**src/rtl/const_lut_bank_pkg.sv**
```systemverilog
// Shared types and constants for the banked constant table and its load controller.
// Holds the FSM state type, the bank0 f2i defaults and a helper to slice the packed INIT vector.
package cse141_lut_pkg;

    typedef enum logic [1:0] {
        READY  = 2'd0,
        LOAD   = 2'd1,
        LOCKED = 2'd2
    } lut_state_t;

    localparam logic [7:0] F2I_C0 = 8'h1f;
    localparam logic [7:0] F2I_C1 = 8'h08;
    localparam logic [7:0] F2I_C2 = 8'h19;
    localparam logic [7:0] F2I_C3 = 8'hff;
    localparam logic [7:0] F2I_C4 = 8'h40;
    localparam logic [7:0] F2I_C5 = 8'h41;
    localparam logic [7:0] F2I_C6 = 8'h42;
    localparam logic [7:0] F2I_C7 = 8'h43;

    // Address 0 sits in the least significant byte.
    localparam logic [63:0] F2I_BANK0 = {F2I_C7, F2I_C6, F2I_C5, F2I_C4,
                                         F2I_C3, F2I_C2, F2I_C1, F2I_C0};

    localparam int unsigned INIT_MAX_W = 4096;

    function automatic logic [31:0] init_word(input logic [INIT_MAX_W-1:0] init,
                                              input int unsigned width,
                                              input int unsigned depth,
                                              input int unsigned b,
                                              input int unsigned a);
        logic [INIT_MAX_W-1:0] sh;
        logic [31:0]           w;
        sh = init >> ((b * depth + a) * width);
        w  = sh[31:0];
        if (width < 32) begin
            w = w & ((32'd1 << width) - 32'd1);
        end
        return w;
    endfunction

endpackage

```
**src/rtl/const_lut_bank_load_ctrl.sv**
```systemverilog
// Load controller for const_lut_bank: refill FSM, beat counter and deferred-lock flag.
// Drives the storage write port; the write strobe is combinational so a beat lands on its own edge.
//
// state  | meaning
// -------+-----------------------------------------------------------
// READY  | idle, accepts load_start or lock
// LOAD   | load_ready=1, each beat writes entry[bank][cnt], cnt++
// LOCKED | contents frozen, load ports ignored until reset
module lut_load_ctrl
    import cse141_lut_pkg::*;
#(
    parameter int ADDR_W = 3,
    parameter int BANKS  = 2,
    parameter int BANK_W = 1
) (
    input  logic              clk,
    input  logic              reset,
    input  logic              load_start,
    input  logic [BANK_W-1:0] load_bank,
    input  logic              load_valid,
    input  logic              lock,
    output logic              wr_en,
    output logic [BANK_W-1:0] wr_bank,
    output logic [ADDR_W-1:0] wr_addr,
    output logic              load_ready,
    output logic              locked,
    output logic              err
);

    localparam logic [BANK_W:0]   BANKS_V  = (BANK_W+1)'(BANKS);
    localparam logic [ADDR_W-1:0] CNT_LAST = '1;

    lut_state_t        state_q;
    logic [ADDR_W-1:0] cnt_q;
    logic [BANK_W-1:0] bank_q;
    logic              lock_pend_q;
    logic              ready_q;
    logic              locked_q;
    logic              bank_ok;

    assign bank_ok = ({1'b0, load_bank} < BANKS_V);

    always_ff @(posedge clk or posedge reset) begin
        if (reset) begin
            state_q     <= READY;
            cnt_q       <= '0;
            bank_q      <= '0;
            lock_pend_q <= 1'b0;
            ready_q     <= 1'b0;
            locked_q    <= 1'b0;
        end else begin
            case (state_q)
                READY: begin
                    // A good load_start beats a simultaneous lock; the lock waits for the table end.
                    if (load_start && bank_ok) begin
                        state_q     <= LOAD;
                        cnt_q       <= '0;
                        bank_q      <= load_bank;
                        lock_pend_q <= lock;
                        ready_q     <= 1'b1;
                    end else if (lock) begin
                        state_q  <= LOCKED;
                        locked_q <= 1'b1;
                    end
                end
                LOAD: begin
                    if (lock) begin
                        lock_pend_q <= 1'b1;
                    end
                    if (load_valid) begin
                        if (cnt_q == CNT_LAST) begin
                            cnt_q       <= '0;
                            ready_q     <= 1'b0;
                            lock_pend_q <= 1'b0;
                            if (lock_pend_q || lock) begin
                                state_q  <= LOCKED;
                                locked_q <= 1'b1;
                            end else begin
                                state_q <= READY;
                            end
                        end else begin
                            cnt_q <= cnt_q + 1'b1;
                        end
                    end
                end
                LOCKED: begin
                    ready_q <= 1'b0;
                end
                default: begin
                    state_q <= READY;
                    ready_q <= 1'b0;
                end
            endcase
        end
    end

    assign wr_en      = (state_q == LOAD) && load_valid;
    assign wr_bank    = bank_q;
    assign wr_addr    = cnt_q;
    assign load_ready = ready_q;
    assign locked     = locked_q;
    assign err        = load_start && ((state_q != READY) || !bank_ok);

endmodule

```
**src/rtl/const_lut_bank.sv**
```systemverilog
// Banked constant table feeding immediates to the datapath; refilled by the program loader.
// Registered reads with write-first forwarding; a sticky error flags bad banks and illegal load starts.
module const_lut_bank
    import cse141_lut_pkg::*;
#(
    parameter int WIDTH  = 8,
    parameter int ADDR_W = 3,
    parameter int BANKS  = 2,
    parameter logic [BANKS*(2**ADDR_W)*WIDTH-1:0] INIT = (BANKS*(2**ADDR_W)*WIDTH)'(F2I_BANK0),
    localparam int DEPTH  = 2**ADDR_W,
    localparam int BANK_W = (BANKS > 1) ? $clog2(BANKS) : 1
) (
    input  logic              clk,
    input  logic              reset,
    input  logic              rd_en,
    input  logic [BANK_W-1:0] rd_bank,
    input  logic [ADDR_W-1:0] rd_addr,
    output logic [WIDTH-1:0]  rd_data,
    output logic              rd_valid,
    input  logic              load_start,
    input  logic [BANK_W-1:0] load_bank,
    input  logic              load_valid,
    input  logic [WIDTH-1:0]  load_data,
    output logic              load_ready,
    input  logic              lock,
    output logic              locked,
    output logic              load_err
);

    localparam logic [BANK_W:0]           BANKS_V  = (BANK_W+1)'(BANKS);
    localparam logic [INIT_MAX_W-1:0]     INIT_EXT = INIT_MAX_W'(INIT);

    logic [WIDTH-1:0]  mem_q [BANKS][DEPTH];
    logic [WIDTH-1:0]  rd_data_q;
    logic [WIDTH-1:0]  rd_data_d;
    logic              rd_valid_q;
    logic              load_err_q;
    logic              load_err_d;
    logic              wr_en;
    logic [BANK_W-1:0] wr_bank;
    logic [ADDR_W-1:0] wr_addr;
    logic              ctrl_err;
    logic              rd_bank_ok;
    logic              rd_bad;

    lut_load_ctrl #(
        .ADDR_W (ADDR_W),
        .BANKS  (BANKS),
        .BANK_W (BANK_W)
    ) u_load_ctrl (
        .clk        (clk),
        .reset      (reset),
        .load_start (load_start),
        .load_bank  (load_bank),
        .load_valid (load_valid),
        .lock       (lock),
        .wr_en      (wr_en),
        .wr_bank    (wr_bank),
        .wr_addr    (wr_addr),
        .load_ready (load_ready),
        .locked     (locked),
        .err        (ctrl_err)
    );

    // Reset restores INIT, which also discards any partially loaded table.
    always_ff @(posedge clk or posedge reset) begin
        if (reset) begin
            for (int b = 0; b < BANKS; b++) begin
                for (int a = 0; a < DEPTH; a++) begin
                    mem_q[b][a] <= WIDTH'(init_word(INIT_EXT, WIDTH, DEPTH, b, a));
                end
            end
        end else if (wr_en) begin
            mem_q[wr_bank][wr_addr] <= load_data;
        end
    end

    assign rd_bank_ok = ({1'b0, rd_bank} < BANKS_V);
    assign rd_bad     = rd_en && !rd_bank_ok;

    always_comb begin
        rd_data_d = rd_data_q;
        if (rd_en) begin
            if (!rd_bank_ok) begin
                rd_data_d = '0;
            end else if (wr_en && (wr_bank == rd_bank) && (wr_addr == rd_addr)) begin
                rd_data_d = load_data;
            end else begin
                rd_data_d = mem_q[rd_bank][rd_addr];
            end
        end
    end

    assign load_err_d = load_err_q || ctrl_err || rd_bad;

    always_ff @(posedge clk or posedge reset) begin
        if (reset) begin
            rd_data_q  <= '0;
            rd_valid_q <= 1'b0;
            load_err_q <= 1'b0;
        end else begin
            rd_data_q  <= rd_data_d;
            rd_valid_q <= rd_en;
            load_err_q <= load_err_d;
        end
    end

    assign rd_data  = rd_data_q;
    assign rd_valid = rd_valid_q;
    assign load_err = load_err_q;

endmodule

```
**config.mk**
```make
export PLATFORM = asap7
export DESIGN_NAME = const_lut_bank
export DESIGN_NICKNAME = d
export VERILOG_FILES = /design/src/rtl/const_lut_bank_pkg.sv /design/src/rtl/const_lut_bank_load_ctrl.sv /design/src/rtl/const_lut_bank.sv
export SDC_FILE = /design/constraint.sdc
export NUM_CORES = 1
export LEC_CHECK = 0
export ABC_CLOCK_PERIOD_IN_PS = 2250
export BUFFER_PORTS_ARGS = -buffer_cell BUFx2_ASAP7_75t_R
export CORE_ASPECT_RATIO = 0.75
export CORE_MARGIN = 1
export CORE_UTILIZATION = 40
export CORNER = TC
export CTS_BUF_LIST = BUFx8_ASAP7_75t_R
export CTS_CLUSTER_DIAMETER = 15
export DETAILED_ROUTE_END_ITERATION = 7
export PLACE_DENSITY = 0.65
export SYNTH_ARGS = -nofsm -noshare
export SYNTH_HDL_FRONTEND = slang
export SYNTH_SLANG_ARGS = --single-unit
```
**constraint.sdc**
```tcl
# times in ps, capacitances in fF
create_clock -name clk -period 2250 [get_ports clk]
set_clock_uncertainty 5 [all_clocks]
set_input_delay 450 -clock clk [delete_from_list [all_inputs] [get_ports clk]]
set_output_delay 450 -clock clk [all_outputs]
set_load 5 [all_outputs]
```
==> results of run 1 <==
-- metal layers --
layer,routed length [um],vias up,track usage [%]
M1,-,2780,-
M6,1,0,0
M4,243,43,2.24
M5,38,2,1.85
M7,0,-,0
M3,1040,476,13.9
M2,1070,4440,22.7
-- where the power goes --
part           switching [uW]  total, uW  internal [uW]
clock                    30.6       58.7           28.1
combinational            35.6       80.9           45.3
sequential               20.5        128            108
-- state kept, by name, indices dropped and copies added, names as in the netlist --
| signal | count |
|---|---|
| load_err | 1 |
| mem_q | 128 |
| rd_data | 8 |
| rd_valid | 1 |
| u_load_ctrl.load_ready | 1 |
| u_load_ctrl.lock_pend_q | 1 |
| u_load_ctrl.locked | 1 |
| u_load_ctrl.state_q | 2 |
| u_load_ctrl.wr_addr | 3 |
| u_load_ctrl.wr_bank | 1 |
-- cell families (layout without fill, tap and decap cells) --
logic type	after synthesis	in the layout	synth area share (%)
AND/OR/NAND/NOR	276	276	21.1
other	1	147	0.0377
XOR/XNOR	4	4	0.579
AO/OA/AOI/OAI	224	224	21.0
buffers and inverters	161	154	9.18
flip-flops	147	147	48.1
-- placed cells by master (no fill, tap or decap), drive strengths merged --
cell and n:
AND2 1, AND3 8, AND4 1, AO21 6, AO32 1, AOI21 3, BUF 50, DFFASRHQN 147
INV 104, NAND2 214, NOR2 2, OA21 130, OA211 74, OA33 8, OAI21 1, OAI22 1
OR2 11, OR3 24, OR4 14, OR5 1, TIEHI 147, XNOR2 4
-- how the worst max path moves through the flow --
| stage | start | end | slack (ps) |
|---|---|---|---|
| floorplan | reset | mem_q[100] | 1194 |
| global placement | rd_bank | rd_data[5] | 1390 |
| detailed placement | rd_bank | rd_data[0] | 1385 |
| CTS | rd_bank | rd_data[0] | 1451 |
| global route | rd_bank | rd_data[5] | 1430 |
| finish | rd_bank | rd_data[0] | 1432 |
-- area by class of cell --
class / count / area, um2 / area share, %
Inverter: 89 / 3.95 / 3.15
Timing Repair Buffer: 33 / 2.46 / 1.97
Multi-Input combinational cell: 504 / 49.5 / 39.5
Clock inverter: 15 / 1.12 / 0.896
Tap cell: 108 / 3.15 / 2.51
Clock buffer: 17 / 2.97 / 2.37
Tie cell: 147 / 6.43 / 5.13
Sequential cell: 147 / 55.7 / 44.5
-- worst register-to-register path: stages, from the launching register on --
cell and delay, ps:
DFFASRHQNx1 94, OR2x2 43, OR3x1 44, OR3x1 82, NAND2x1 34, OA21x2 26
-- through the flow --
stage,power [uW],util [%],cells
4_1_cts,268,43.8,1060
5_1_grt,277,43.8,1060
2_1_floorplan,204,-,959
3_3_place_gp,210,42.4,1028
3_5_place_dp,210,42.4,1028
6_report,268,43.8,1060
==> results_dict.tcl, run 1 <==
set metrics [dict create \
    worst_pin_slew_ps 259 \
    ys_ff_latch 147 \
    clkSinkCount 147 \
    hold_depth 3 \
    place_congestion 0.553 \
    r2r-end "mem_q[2]" \
    min_to "u_load_ctrl.load_ready" \
    fin_area_um2 125 \
    regToRegSetupSlack_ps 1903 \
    setup_viol 0 \
    wire_per_inst_um 2.26 \
    grt_max_degree 82 \
    clk_pin_slew_ps 17 \
    grt_use_total_pct 8.18 \
    yosys.area.top_type "DFFASRHQNx1" \
    fin_ws_ps 1432 \
    grt_pass1_vias 6483 \
    via_per_inst 7.30 \
    r2r_cells 5 \
    numCtsBuffers 17 \
    tritoncts "done" \
    grt_pass1_wl_um 3660 \
    status "completed" \
    critPathSlowestCell "BUFx3" \
    ys_warn_count 1 \
    numPortBuffers 30 \
    arrival_ps 858 \
    power_leakage_uw 0.0926 \
    yosysUniqueCellTypes 30 \
    endpoint_kind "register" \
    async_flop_share_pct 100 \
    synth.most_common_cell "NAND2x1" \
    synth_top_area_share_pct 48.1 \
    post-cts-setup-buffer-count 0 \
    drc_errors 0 \
    seq_area_frac_synth_pct 48.1 \
    hold_viol_final 0 \
    power_density_nw_per_um2 2140 \
    rows 54 \
    rsz0062_at_grt "false" \
    vias 7741 \
    timing.rr.start "u_load_ctrl.wr_addr[0]" \
    slowest_delay_ps 113 \
    dieHeight_um 16.7 \
    synth_ff_type "DFFASRHQNx1" \
    ctsRootBufferMaster "BUFx8" \
    avgSynthCellArea_um2 0.143 \
    netlist_instances 813 \
    start_util_pct 40.5 \
    clk_latency_ps 66 \
    drt_iter0_drc 244 \
    fin_setup_tns_ps 0 \
    drtAntennaViolNets 0 \
    synth_area_leaders "DFFASRHQNx1 48%, NAND2x1 16%, OA21x2 11%, OA211x2 7.4%, INVx1 3.3%" \
    drv_cap 0 \
    min_from "u_load_ctrl.load_ready" \
    die_w_um 21.7 \
    setup.worst_path.start_class "primary input" \
    mappedNetlistArea_um2 116 \
    max_freq_ghz 1.22 \
    fill_cells 1421 \
    cp_num_buf_inv 2 \
    min_period_ps 818 \
    place_ws_ps 1385 \
    cts.repair.resized 0 \
    cts.path.max_buffers 2 \
    dpl.hpwl_um 1530 \
    cpLargestDelayFamily "buffers and inverters" \
    area_growth_pct 8.12 \
    placed_area_um2 121 \
    final_nets 958 \
    cp_common_cell "BUFx3" \
    die-area_um2 362 \
    routed_wl_um 2400 \
    drive_above_1_share_pct 31.0 \
    antenna-diode-count 0 \
    hold_path.class "register to register" \
    cp.depth 7 \
    max-slew-margin-rel_pct 19.1 \
    h-tree-depth 4 \
    pin_count 31 \
    final_max_slew_viol_count 0 \
    hold-worst-slack_ps 61.8 \
    ir_worst_vdd_uv 494 \
    drt-pass1-iter-count 4 \
    grt_remaining_overflow 0 \
    critPathRequiredTime_ps 2290 \
    crit_type "primary input to register" \
    fin_crit_sh_pct 36.4 \
    crit_chain "BUFx3 > BUFx3 > XNOR2x1 > OR4x1 > OR2x2 > NAND2x1 > OA211x2" \
    synthTopCellsByCount "213 x NAND2x1, 147 x DFFASRHQNx1, 130 x OA21x2" \
    critPathMaxFanout 81 \
    coreArea_um2 286 \
    holdBufCountCts 0 \
]
Note: power is estimated with default switching activity, not from simulation.
==> run 2: changes to the inputs <==
--- a/config.mk
+++ b/config.mk
@@ -5,7 +5,7 @@
 export SDC_FILE = /design/constraint.sdc
 export NUM_CORES = 1
 export LEC_CHECK = 0
-export ABC_CLOCK_PERIOD_IN_PS = 2250
+export ABC_CLOCK_PERIOD_IN_PS = 770
 export BUFFER_PORTS_ARGS = -buffer_cell BUFx2_ASAP7_75t_R
 export CORE_ASPECT_RATIO = 0.75
 export CORE_MARGIN = 1
==> constraint.sdc (replaced) <==
# times in ps, capacitances in fF
create_clock -name clk -period 770 [get_ports clk]
set_clock_uncertainty 5 [all_clocks]
set_input_delay 154 -clock clk [delete_from_list [all_inputs] [get_ports clk]]
set_output_delay 154 -clock clk [all_outputs]
set_load 5 [all_outputs]
==> results_dict.tcl, run 2 (synthesis results as in run 1) <==
set metrics [dict create \
    status "finished with violations" \
    violations "slew limit" \
    p_sw_uw 256 \
    setup_viol 0 \
    vias 7892 \
    drv_cap 0 \
    grt_max_degree 112 \
    p_int_uw 539 \
    wl_m4_um 288 \
    drt-m2-wl_um 1080 \
    utilization_pct 43.9 \
    slowest_delay_ps 69 \
    final_max_slew_viol_count 44 \
    area_growth_pct 8.33 \
    max-slew-margin-rel_pct -21.3 \
    tritoncts "done" \
    grt_use_total_pct 8.73 \
    power_density_nw_per_um2 6330 \
    critPathSlowestCell "BUFx3" \
    grt_remaining_overflow 0 \
    cp_num_buf_inv 2 \
    cts.repair.resized 0 \
    pwr-share-clk_pct 22.4 \
    fin_setup_tns_ps 0 \
    clk_pin_slew_ps 15 \
    regArea_um2 55.7 \
    crit_chain "BUFx3 > BUFx6f > NAND2x1 > OA211x2 > OA33x2 > AND3x1 > OA211x2" \
    cp_common_cell "OA211x2" \
    via_per_inst 7.46 \
    drtAntennaViolNets 0 \
    fin_ws_ps 310 \
    min_period_ps 460 \
    drt_iter0_drc 234 \
    setup.worst_path.start_class "primary input" \
    seqPwrFrac_pct 47.3 \
    min_to "u_load_ctrl.load_ready" \
    dieHeight_um 16.7 \
    dpl.hpwl_um 1670 \
    holdBufCountCts 0 \
    r2r-end "mem_q[6]" \
    wire_per_inst_um 2.43 \
    critPathMaxFanout 68 \
    antenna-diode-count 0 \
    final_nets 957 \
    multi_input_area_um2 49.5 \
    fill_cells 1468 \
    cts.path.max_buffers 2 \
    grt_pass1_wl_um 3880 \
    rows 54 \
    fin_crit_sh_pct 59.7 \
    regToRegSetupSlack_ps 426 \
    fin_total_pwr_uw 795 \
    timing.rr.start "u_load_ctrl.wr_addr[0]" \
    numPortBuffers 30 \
    power_leakage_uw 0.0931 \
    clkSinkCount 147 \
    endpoint_kind "register" \
    drt-pass1-iter-count 5 \
    pin_count 31 \
    dr_wl_m3_um 1160 \
    hold_viol_final 0 \
    drc_errors 0 \
    arrival_ps 510 \
    min_from "u_load_ctrl.load_ready" \
    comb_power_share_pct 30.3 \
    ir_worst_vdd_uv 1710 \
    final_cell_mix "213 x NAND2x1, 147 x DFFASRHQNx1, 147 x TIEHIx1" \
    clk_latency_ps 65 \
    critPathRequiredTime_ps 821 \
    max_freq_ghz 2.18 \
    coreArea_um2 286 \
    ctsRootBufferMaster "BUFx8" \
    grt_pass1_vias 6622 \
    cpLargestDelayFamily "buffers and inverters" \
    layout_commonest_cell "NAND2x1" \
    start_util_pct 40.5 \
    hold_depth 3 \
    die_w_um 21.7 \
    crit_type "primary input to register" \
    worst_pin_slew_ps 388 \
    largest_register "mem_q" \
    place_congestion 0.563 \
    die-area_um2 362 \
    routed_wl_um 2580 \
    place_ws_ps 270 \
    numCtsBuffers 17 \
    hold_path.class "register to register" \
    post-cts-setup-buffer-count 0 \
    h-tree-depth 4 \
    largest_reg_flops 128 \
    r2r_cells 5 \
    switching_share_pct 32.2 \
    drive_above_1_share_pct 30.7 \
    rsz0062_at_grt "false" \
]
run 2: worst register-to-register path, stage delays in order (launching register included):
cell and delay [ps]:
DFFASRHQNx1 93, OR2x2 44, OR3x1 41, OR3x1 81, NAND2x1 36, OA21x2 26
run 2: routing by layer:
metal  global-route usage (%)  vias up
M1                          -     2776
M2                       23.6     4578
M3                       15.4      491
M4                       2.42       45
M5                       1.84        2
M6                          0        0
M7                          0        -
run 2: worst max-delay path by stage:
| stage | startpoint | end | slack [ps] | cells past startpoint |
|---|---|---|---|---|
| after floorplan | reset | mem_q[100] | 10 | 1 |
| after global placement | rd_addr[0] | rd_data[4] | 276 | 6 |
| after detailed placement | rd_addr[0] | rd_data[4] | 270 | 6 |
| after CTS | rd_addr[0] | rd_data[4] | 336 | 6 |
| after global routing | rd_addr[0] | rd_data[4] | 319 | 6 |
| final | rd_bank | rd_data[6] | 310 | 7 |
run 2: power groups by stage:
stage / logic, uW / clock network (uW) / registers, uW
CTS: 240 / 179 / 375
finish: 241 / 178 / 376
floorplan: 231 / 0 / 366
global placement: 238 / 0 / 381
global route: 253 / 186 / 380
detailed placement: 240 / 0 / 380
run 2: final cells by class:
cell class / count / share of cell area [%]
Tap cell: 108 / 2.51
Clock inverter: 11 / 0.604
Timing Repair Buffer: 32 / 2.03
Inverter: 89 / 3.15
Sequential cell: 147 / 44.4
Multi-Input combinational cell: 504 / 39.4
Tie cell: 147 / 5.12
Clock buffer: 20 / 2.79
run 2: stage by stage:
| step | instances | hold WS [ps] | area (um2) |
|---|---|---|---|
| after floorplan | 959 | 63.3 | 122 |
| after detailed placement | 1027 | 65.0 | 121 |
| after global routing | 1058 | 67.0 | 126 |
| after global placement | 1027 | 63.4 | 121 |
| final | 1058 | 64.4 | 126 |
| after CTS | 1058 | 64.8 | 126 |
